## src/rtl/pipe_stage_reg.sv

```systemverilog
// Generic valid/ready pipeline register with DEPTH slots in series.
// Bubbles collapse toward the output; flush kills entries, stall_cnt saturates.
module pipe_stage_reg #(
    parameter int DATA_W = 32,
    parameter int CTRL_W = 4,
    parameter int DEPTH  = 1,
    parameter int CNT_W  = 16,
    parameter int OCC_W  = $clog2(DEPTH + 1)
) (
    input  logic              clk,
    input  logic              rst,
    input  logic              in_valid,
    output logic              in_ready,
    input  logic [DATA_W-1:0] in_data,
    input  logic [CTRL_W-1:0] in_ctrl,
    output logic              out_valid,
    input  logic              out_ready,
    output logic [DATA_W-1:0] out_data,
    output logic [CTRL_W-1:0] out_ctrl,
    input  logic              flush,
    input  logic              clr_cnt,
    output logic [CNT_W-1:0]  stall_cnt,
    output logic [OCC_W-1:0]  occupancy
);

    logic [DEPTH-1:0]  valid;
    logic [DATA_W-1:0] data [DEPTH];
    logic [CTRL_W-1:0] ctrl [DEPTH];

    logic [DEPTH-1:0]  load_ok;
    logic [DEPTH-1:0]  src_valid;
    logic [DATA_W-1:0] src_data [DEPTH];
    logic [CTRL_W-1:0] src_ctrl [DEPTH];

    // A slot may load if any slot from it to the output is empty, or the
    // output drains; in_valid never feeds this path.
    always_comb begin
        logic all_full;
        all_full = 1'b1;
        load_ok  = '0;
        for (int i = DEPTH - 1; i >= 0; i--) begin
            all_full   = all_full & valid[i];
            load_ok[i] = out_ready | !all_full;
        end
    end

    always_comb begin
        src_valid[0] = in_valid;
        src_data[0]  = in_data;
        src_ctrl[0]  = in_ctrl;
        for (int i = 1; i < DEPTH; i++) begin
            src_valid[i] = valid[i-1];
            src_data[i]  = data[i-1];
            src_ctrl[i]  = ctrl[i-1];
        end
    end

    always_ff @(posedge clk or posedge rst) begin
        if (rst) begin
            valid <= '0;
            for (int i = 0; i < DEPTH; i++) begin
                data[i] <= '0;
                ctrl[i] <= '0;
            end
        end else begin
            for (int i = 0; i < DEPTH; i++) begin
                if (flush) begin
                    valid[i] <= 1'b0;
                end else if (load_ok[i]) begin
                    valid[i] <= src_valid[i];
                    if (src_valid[i]) begin
                        data[i] <= src_data[i];
                        ctrl[i] <= src_ctrl[i];
                    end
                end
            end
        end
    end

    always_ff @(posedge clk or posedge rst) begin
        if (rst) begin
            stall_cnt <= '0;
        end else if (clr_cnt) begin
            stall_cnt <= '0;
        end else if (out_valid && !out_ready && stall_cnt != '1) begin
            stall_cnt <= stall_cnt + 1'b1;
        end
    end

    always_comb begin
        occupancy = '0;
        for (int i = 0; i < DEPTH; i++) begin
            occupancy = occupancy + OCC_W'(valid[i]);
        end
    end

    assign in_ready  = load_ok[0];
    assign out_valid = valid[DEPTH-1];
    assign out_data  = data[DEPTH-1];
    assign out_ctrl  = ctrl[DEPTH-1] & {CTRL_W{valid[DEPTH-1]}};

endmodule

```

## config.mk

```make
export PLATFORM = ihp-sg13g2
export DESIGN_NAME = pipe_stage_reg
export DESIGN_NICKNAME = d
export VERILOG_FILES = /design/src/rtl/pipe_stage_reg.sv
export SDC_FILE = /design/constraint.sdc
export NUM_CORES = 1
export LEC_CHECK = 0
export ABC_AREA = 0
export BUFFER_PORTS_ARGS = -buffer_cell sg13g2_buf_2
export CORE_MARGIN = 20
export CORE_UTILIZATION = 53
export DETAILED_ROUTE_END_ITERATION = 12
export PLACE_DENSITY = 0.86
export SKIP_CTS_REPAIR_TIMING = 1
export SLEW_MARGIN = 20
export SYNTH_ARGS = -nofsm -noshare
export SYNTH_HDL_FRONTEND = slang
export SYNTH_SLANG_ARGS = --single-unit
```

## constraint.sdc

```tcl
create_clock -name clk -period 2.5 [get_ports clk]
set_input_delay 0.5 -clock clk [delete_from_list [all_inputs] [get_ports clk]]
set_output_delay 0.5 -clock clk [all_outputs]
set_load 0.02 [all_outputs]
```

# Word-level counts from Yosys, hierarchy flattened
# Index checks and enable logic that the tools add are counted.
# totals
mem_count,0
output_inout_bits,55
mem_bits_ro,0
ramBits,0
ff_bits,53
latchBits,0
in_bits,42
# classes
shifts,0
muxes,4
eq_ne,1
n_reduce_logical,7
add_sub_neg,1
bitwise_logic,3
mul,0
magnitude_cmp,0
n_div,0
# op_table
op,n
$mux W16,2
$add A16 B1 Y16 const B,1
$ne A16 B16 Y1 const B,1
$and A4 B4 Y4,1
$reduce_bool A2 Y1,2
$reduce_and A3 Y1,1
$logic_and A1 B1 Y1,2
$logic_not A1 Y1,2
$mux W1,2
$not A1 Y1,1
$or A1 B1 Y1,1

# Longest topological paths before layout
# Gate-level depths: netlist (run 1).
# logic_depth
word_depth,5
mapped_depth,5
mapped_depth_nobuf,4

# Worst setup path before layout (run 1)
# OpenSTA, ideal clock, no wires.
# synth_timing
path_kind,input-to-reg
from,in out_ready
to,reg stall_cnt[14]
required_time_ns,2.362
setup_slack_ns,1.162
stages,5
arrival_time_ns,1.200
n_path_buf,1
cell_sequence,nand3b_1 > buf_2 > nor4_2 > nand3_1 > a221oi_1
# synth_between
elab_chain_len,4
# synth_lines
element,line,rtl
"start, declared",17,"input logic out_ready,"
$logic_not A1 Y1,85,end else if (out_valid && !out_ready && stall_cnt != '1) begin
$logic_and A1 B1 Y1 (2 in series),85,
$reduce_bool A2 Y1 (no source line),--,
"end signal, assigned",86,stall_cnt <= stall_cnt + 1'b1;
"end, declared",22,"output logic [CNT_W-1:0] stall_cnt,"
# Every way passes these cells.
# A chain may end at the register's enable or synchronous reset.

# Final worst setup path (run 1)
# layout_timing
from,reg valid (netlist: out_valid)
to,reg data (netlist bit out_data[31])
# layout_between
elab_chain_len,3
# layout_lines
element,line,rtl
"start, declared",26,logic [DEPTH-1:0] valid;
"start signal, assigned by index",70,valid[i] <= src_valid[i];
$logic_not A1 Y1,43,load_ok[i] = out_ready | !all_full;
$or A1 B1 Y1,43,
$reduce_and A3 Y1 (no source line),--,
"end signal, assigned by index",72,data[i] <= src_data[i];
"end, declared",27,logic [DATA_W-1:0] data [DEPTH];
# Every way passes these cells.

==> metrics.txt, run 1 <==
routing usage on Metal4 0%; status complete, no violations; relative slew slack 82.3%; hpwl dp roughly 7 mm; setup ws final 1.02 ns; TritonCTS clock tree built; synth warn 1; WL per Instance 28.5 um; largest net degree at the start of global routing 9; Metal2 Track Usage GR 18.9%; f_max 0.676 GHz; first-pass GRT wire length 13.0 mm; drt drc 0; Final Core Density about 72%; post-route antenna net violation count 0; area leader, netlist dfrbpq_1; CTS root buffer buf_4; DIE AREA 16700 um2; RSZ-0062 raised after global routing false; Critical-path top delay cell nor3_1; Cell Area, Synth 4210 um2; Worst IR Drop VDD 0.00149 V; crit path launch type flip-flop; GR Overflow Total 0; RePlAce Congestion 0.510; crit path cell chain nor2b_1 -> nor3_1 -> buf_2 -> buf_1 -> mux2_1; core box area 7380 um2; Hold Crit Class flip-flop to flip-flop; LEAKAGE 166 nW; fin crit period 1.48 ns; port buffer count 96; diode count 0; max-fanout violation count 0; measured slew at the worst slew-check pin 0.445 ns; Mapped Cells 191; initial antenna violation count 0; pre-CTS setup slack 0.795 ns; CP Capture Type flip-flop; total number of vias between 1.5k and 2k; routed wire length 8.78 mm; CTS Buf Count 9; # fillers 326; initial detailed-routing violation count 91; Worst EP required 2.62 ns; final std cells w/o fill 308; final worst path period share ~60%; Tapcells 0; hold slack approximately 0.32 ns; Unique masters post-synth 24; Setup TNS Final 0 ns; fin nets 349; Layout Skew 0.00357 ns; post-synthesis sequential area ratio 61.7%; Placed Instances between 200 and 300; GR Util Metal3 around 11%; H-Tree Level Count 3; footprint of the multi-input gates 1490 um2; die width around 130 um; CTS max path bufs 2; Reg2Reg Setup Slack 1.02 ns; CP Data Arrival Time 1.60 ns; CTS sink count between 50 and 60; Synth Register Bits 53; initial core utilization 57.0%; ys flop type dfrbpq_1; Layout area overhead 25.6%; crit path max fanout 8; GRT Max-Usage Layer Metal2; TritonRoute pass-1 iters 4; drt via density ~5.7; Die Y 129 um; Final Setup Violations 0; area share of the largest cell type after synthesis 61.7%; MaxCap Viol Count 0; std cell rows 22; Mapped Nets 233; Register Area roughly 2600 um2; Worst-Skew Late Latency 0.23 ns; Final Hold Fails 0; Post-Place Cell Area 5140 um2; total power 1.85 mW; Cell Pwr Density 349 nW/um2; clk slew on worst S/H paths 0.05 ns; Slew Viols, Final 0; Tot GR Track Use 7.36%; Largest stage delay, worst path 0.36 ns; Synth area leaders dfrbpq_1 62%, mux2_1 17%, a21oi_1 3.2%, nor3_1 1.9%, nor2_1 1.6%; Setup CP Type flip-flop to flip-flop; share of layout cells above drive strength 1 35.1%; post-route cell area ~5300 um2; io pins 97; mean post-synth cell area between 20 and 25 um2; vias in the first global route around 1.9k
-- routing by layer --
layer,vias up,routed length (um)
Metal3,25,3860
Metal1,952,-
Metal4,2,94
Metal5,-,7
Metal2,769,4820
-- power by group --
group | internal [mW] | total [mW] | switching (mW)
Combinational | 0.123 | 0.247 | 0.124
Clock | 0.136 | 0.312 | 0.175
Sequential | 1.25 | 1.29 | 0.0346
Total | 1.51 | 1.85 | 0.334
-- final timing paths --
kind | from | endpoint | depth (start not counted)
hold reg to reg | out_data[23] | out_data[23] | 1
max in group asynchronous | rst | stall_cnt[12] | 4
setup / recovery | out_valid | out_data[31] | 5
min in group asynchronous | rst | out_data[6] | 2
setup reg to reg | out_valid | out_data[31] | 5
hold / removal | out_data[23] | out_data[23] | 1
-- placed cells by master, fill, tap and decap left out, types with 3 or more instances in the layout --
| master | n |
|---|---|
| mux2_1 | 39 |
| nor3_1 | 9 |
| a21oi_1 | 15 |
| dfrbpq_1 | 53 |
| nor2b_1 | 6 |
| buf_1 | 16 |
| and2_1 | 6 |
| nor2_1 | 9 |
| nand2_1 | 6 |
| nor4_1 | 3 |
| buf_2 | 97 |
| nand3_1 | 5 |
| nand4_1 | 3 |
| buf_4 | 9 |
| o21ai_1 | 4 |
| inv_1 | 14 |
-- registers in the layout, summed over array words and instances, names as in the netlist --
register,count
out_data,32
stall_cnt,16
ctrl,4
out_valid,1
-- cell usage after synthesis (all sizes together) (3+ instances only) --
library cell / instances
a21oi: 15
and2: 6
buf: 8
dfrbpq: 53
inv: 11
mux2: 39
nand2: 6
nand3: 5
nand4: 3
nor2: 9
nor2b: 6
nor3: 10
nor4: 4
o21ai: 4
-- cell families (layout without fill, tap and decap cells) --
family | Yosys count | count (layout) | synth area share (%)
simple gates | 59 | 59 | 13.8
flops | 53 | 53 | 61.7
mux | 39 | 39 | 16.8
compound gates | 21 | 21 | 4.78
buf+inv | 19 | 136 | 2.97
-- worst max-delay path: cells and delay by family, from the launching register on --
| family | cells | cell delay (ns) |
|---|---|---|
| AND/OR/NAND/NOR | 2 | 0.49 |
| buffers and inverters | 2 | 0.40 |
| flip-flops | 1 | 0.26 |
| multiplexers | 1 | 0.21 |
-- cell type report --
type	instances	area share (%)
multi-input cells	119	28.1
repair buffers	113	18.8
clock buffers	9	2.47
clock inverters	3	0.309
inverters	11	1.13
flip-flops and latches	53	49.1
Note: power is estimated with default switching activity, not from simulation.
==> run 2: changes to the inputs <==
CORE_UTILIZATION = 45   (was 53)
PLACE_DENSITY = 0.78   (was 0.86)
clock period = 1.3 ns   (was 2.5 ns; I/O delays follow)
==> run 2 against run 1 <==
- clock skew rose by 0.0033 ns
- global-route usage down 1.0 points
- routed wire length is 0.40% lower
- core utilization fell by 10 points
- critical path type unchanged
- die area up 12%
- critical path depth down 1
- combinational power up 97%
- clock power up 93%
- first-iteration DRC count up 11%
- worst hold slack got worse by 0.17 ns
==> metrics.txt, run 2 (synthesized netlist as in run 1, its figures left out) <==
Flop pwr share about 69%; commonest non-fill, non-tap cells in the layout 99 x buf_2, 53 x dfrbpq_1, 39 x mux2_1; vias in the first global route 1886; CTS Buf Count 9; DR WL Metal3 4.26 mm; largest net degree at the start of global routing 9; path depth of the worst reg2reg path 4; Layout Skew 0.00688 ns; core box area 8750 um2; most common cell after layout, fill and taps aside buf_2; max-fanout violation count 0; die width 137 um; Final Setup Violations 0; CP Data Arrival Time 1.28 ns; Final Hold Fails 0; port buffer count 96; RSZ-0062 raised after global routing false; LEAKAGE around 240 nW; crit path launch type flip-flop; routed length on Metal4 106 um; max reg flops 32; Cell Pwr Density about 660 nW/um2; initial core utilization 48.1%; fin nets 356; crit path cell chain nand3_1 -> nor4_2 -> nand3_1 -> a221oi_1; post-route antenna net violation count 0; Worst IR Drop VDD between 0.003 and 0.004 V; Layout area overhead 27.5%; std cell rows 24; Worst-Skew Late Latency 0.23 ns; routed wire length 8.74 mm; crit path max fanout 7; RePlAce Congestion between 0.5 and 0.6; Critical-path top delay cell nor4_2; TritonRoute pass-1 iters 4; most used cell, CP nand3_1; total number of vias 1783; GR Overflow Total 0; hold slack 0.144 ns; measured slew at the worst slew-check pin between 0.3 and 0.4 ns; CP Depth 4; CTS sink count 53; drt via density 5.66; first-pass GRT wire length 12.8 mm; Hold Path Depth 2; CTS root buffer buf_4; clk slew on worst S/H paths 0.05 ns; Largest stage delay, worst path 0.34 ns; Setup TNS Final 0 ns; hpwl dp about 7.2 mm; share of layout cells above drive strength 1 35.9%; MaxCap Viol Count 0; Sw Pwr approximately 640 uW; TritonCTS clock tree built; initial detailed-routing violation count between 100 and 150; final worst path period share 92.4%; proportion of power drawn by combinational gates 13.7%; f_max 0.833 GHz; DIE AREA 18700 um2; initial antenna violation count 0; relative slew slack 86.0%; Worst EP required 1.38 ns; CTS max path bufs 2; routed length on Metal2 4.38 mm; fin crit period 1.20 ns; status complete, no violations; Die Y 137 um; Slew Viols, Final 0; Clock Power Share 16.9%; Crit path max-delay family simple AND/OR/NAND/NOR gates; Buf/Inv on CP 0; H-Tree Level Count 3; Power Internal 2.92 mW; drt drc 0; Tapcells 0; Tot GR Track Use 6.32%; WL per Instance 27.8 um; io pins 97; total power between 3 and 4 mW; Hold Crit Class input pin to flip-flop; CP Capture Type flip-flop; diode count 0; Net Sw Frac about 18%; Setup CP Type flip-flop to flip-flop
[run 2: final cells by class]
cell class | instances | area [um2]
Clock buffer | 9 | 131
Clock inverter | 3 | 16.3
Fill cell | 473 | 3390
Inverter | 11 | 61.7
Multi-Input combinational cell | 119 | 1490
Sequential cell | 53 | 2600
Timing Repair Buffer | 120 | 1070
[run 2: metal layers]
metal,up-vias,track usage [%],share of wire [%]
Metal5,-,0,0
Metal1,961,-,-
Metal4,0,0,1.2
Metal2,799,15.2,50
Metal3,23,10.6,49
[run 2: power by group through the flow]
| stage | sequential (mW) | clock (mW) | combinational, mW |
|---|---|---|---|
| after floorplan | 2.59 | 0 | 0.162 |
| after global placement | 2.49 | 0 | 0.489 |
| after detailed placement | 2.50 | 0 | 0.492 |
| after CTS | 2.47 | 0.623 | 0.497 |
| after global routing | 2.48 | 0.678 | 0.523 |
| final | 2.47 | 0.602 | 0.486 |
[run 2: stage by stage]
stage / area [um2] / instances / utilization [%] / setup slack [ns]
floorplan: 4210 / 191 / - / 0.165
global placement: 5220 / 303 / 59.6 / 0.0709
detailed placement: 5220 / 303 / 59.6 / 0.0312
CTS: 5370 / 315 / 61.3 / 0.123
global route: 5370 / 315 / 61.3 / 0.0227
finish: 5370 / 315 / 61.3 / 0.0990
[run 2: path summary, 6_finish.rpt]
check	from	endpoint	slack, ns
setup / recovery	stall_cnt[4]	stall_cnt[14]	0.1
hold / removal	flush	out_valid	0.14
setup reg to reg	stall_cnt[4]	stall_cnt[14]	0.1
hold reg to reg	out_data[22]	out_data[22]	0.32
max in group asynchronous	rst	out_data[3]	0.65
min in group asynchronous	rst	out_data[6]	0.38
==> run 3: changes to the inputs <==
CELL_PAD_IN_SITES_DETAIL_PLACEMENT = 0   (was not set)
CELL_PAD_IN_SITES_GLOBAL_PLACEMENT = 1   (was not set)
CORE_UTILIZATION = 36   (was 45)
PLACE_DENSITY = not set   (was 0.78)
PLACE_DENSITY_LB_ADDON = 0.1   (was not set)
==> run 3 against run 2 <==
- cell count up 0.95%
- critical endpoint is now stall_cnt[12]
- register-to-register slack better by 0.06 ns
- routed wire length up 3.8%
- first-iteration DRC count shrank 46%
- critical path type unchanged
==> metrics.txt, run 3 (synthesized netlist as in run 1, its figures left out) <==
RSZ-0062 raised after global routing false; Worst IR Drop VDD 0.00604 V; Worst-Skew Late Latency 0.24 ns; std cell rows 27; MaxCap Viol Count 0; Critical-path top delay cell dfrbpq_1; vias in the first global route 2002; Crit path max-delay family simple AND/OR/NAND/NOR gates; crit path max fanout 7; final worst path period share 88.0%; most used cell, CP nand3_1; total power between 3 and 4 mW; TritonRoute pass-1 iters 4; worst r2r dst stall_cnt[12]; Layout area overhead 28.1%; CTS sink count 53; Tot GR Track Use 5.71%; DIE AREA 21900 um2; fin crit period 1.14 ns; TritonCTS clock tree built; Largest stage delay, worst path between 0.2 and 0.25 ns; share of layout cells above drive strength 1 36.8%; largest net degree at the start of global routing 9; path depth of the worst reg2reg path 5; Slew Viols, Final 0; CP Depth 5; Die Y 148 um; H-Tree Level Count 3; max-fanout violation count 0; commonest non-fill, non-tap cells in the layout 104 x buf_2, 53 x dfrbpq_1, 39 x mux2_1; Tapcells 0; most common cell after layout, fill and taps aside buf_2; status complete, no violations; Worst Hold Path EP out_valid; Final Hold Fails 0; io pins 97; CP Capture Type flip-flop; LEAKAGE between 300 and 400 nW; RePlAce Congestion ~0.55; WL per Instance approximately 29 um; measured slew at the worst slew-check pin 0.224 ns; worst r2r src stall_cnt[4]; first-pass GRT wire length 13.6 mm; Reg2Reg Setup Slack 0.16 ns; GR Overflow Total 0; core box area between 10000 and 15000 um2; routed wire length 9.07 mm; CP Data Arrival Time 1.25 ns; fin nets 359; crit path cell chain nand3_1 -> nor4_2 -> buf_1 -> nand3_1 -> a221oi_1; relative slew slack between 90% and 100%; CTS root buffer buf_4; HP Start flush; Setup TNS Final 0 ns; Final Setup Violations 0; crit path launch type flip-flop; CTS Buf Count 9; CTS max path bufs 2; Hold Path Depth 2; drt drc 0; Layout Skew between 0.009 and 0.01 ns; Setup CP Type flip-flop to flip-flop; Buf/Inv on CP 1; Hold Crit Class input pin to flip-flop; f_max 0.875 GHz; post-route antenna net violation count 0; port buffer count between 90 and 100; initial antenna violation count 0; Worst EP required 1.40 ns; initial detailed-routing violation count 55; die width 148 um; hpwl dp 7.32 mm; initial core utilization a little under two fifths; Cell Pwr Density 663 nW/um2; diode count 0; total number of vias 1790; drt via density 5.63; max reg flops 32; clk slew on worst S/H paths 0.06 ns
[run 3: worst max path at each step]
stage                      start            end  slack (ns)
finish              stall_cnt[4]  stall_cnt[12]        0.16
detailed placement     out_ready  stall_cnt[12]        0.07
global route        stall_cnt[4]  stall_cnt[12]        0.06
CTS                 stall_cnt[4]  stall_cnt[12]        0.16
floorplan           stall_cnt[4]  stall_cnt[14]        0.17
global placement       out_ready  stall_cnt[14]        0.07
[run 3: layer usage]
layer | up-vias | routed length, um | track usage, %
Metal3 | 8 | 4230 | 9.46
Metal2 | 810 | 4800 | 13.9
Metal5 | - | 0 | 0
Metal4 | 0 | 46 | 0
Metal1 | 972 | - | -
[run 3: layout make-up]
| type | instances | area (um2) |
|---|---|---|
| multi-input cells | 119 | 1490 |
| inverters | 11 | 61.7 |
| repair buffers | 123 | 1100 |
| flip-flops and latches | 53 | 2600 |
| clock buffers | 9 | 131 |
| clock inverters | 3 | 16.3 |
| fillers | 658 | 5580 |
[run 3: through the flow]
stage	cell area [um2]	hold WS (ns)	std cells	setup slack, ns	util [%]
floorplan	4210	0.298	191	0.165	-
global placement	5240	0.308	306	0.0697	47.8
detailed placement	5240	0.306	306	0.0664	47.8
CTS	5390	0.122	318	0.155	49.1
global route	5390	0.110	318	0.0575	49.1
finish	5390	0.133	318	0.157	49.1
[run 3: worst reg2reg max path: stages (launching register included)]
cell and delay [ns]:
dfrbpq_1 0.24, nand3_1 0.17, nor4_2 0.16, buf_1 0.18, nand3_1 0.11, a221oi_1 0.15
[run 3: power breakdown]
part           total (mW)  internal (mW)  switching, mW
logic               0.486          0.242          0.244
registers            2.47           2.41         0.0550
clock network       0.621          0.263          0.358
total                3.57           2.92          0.656
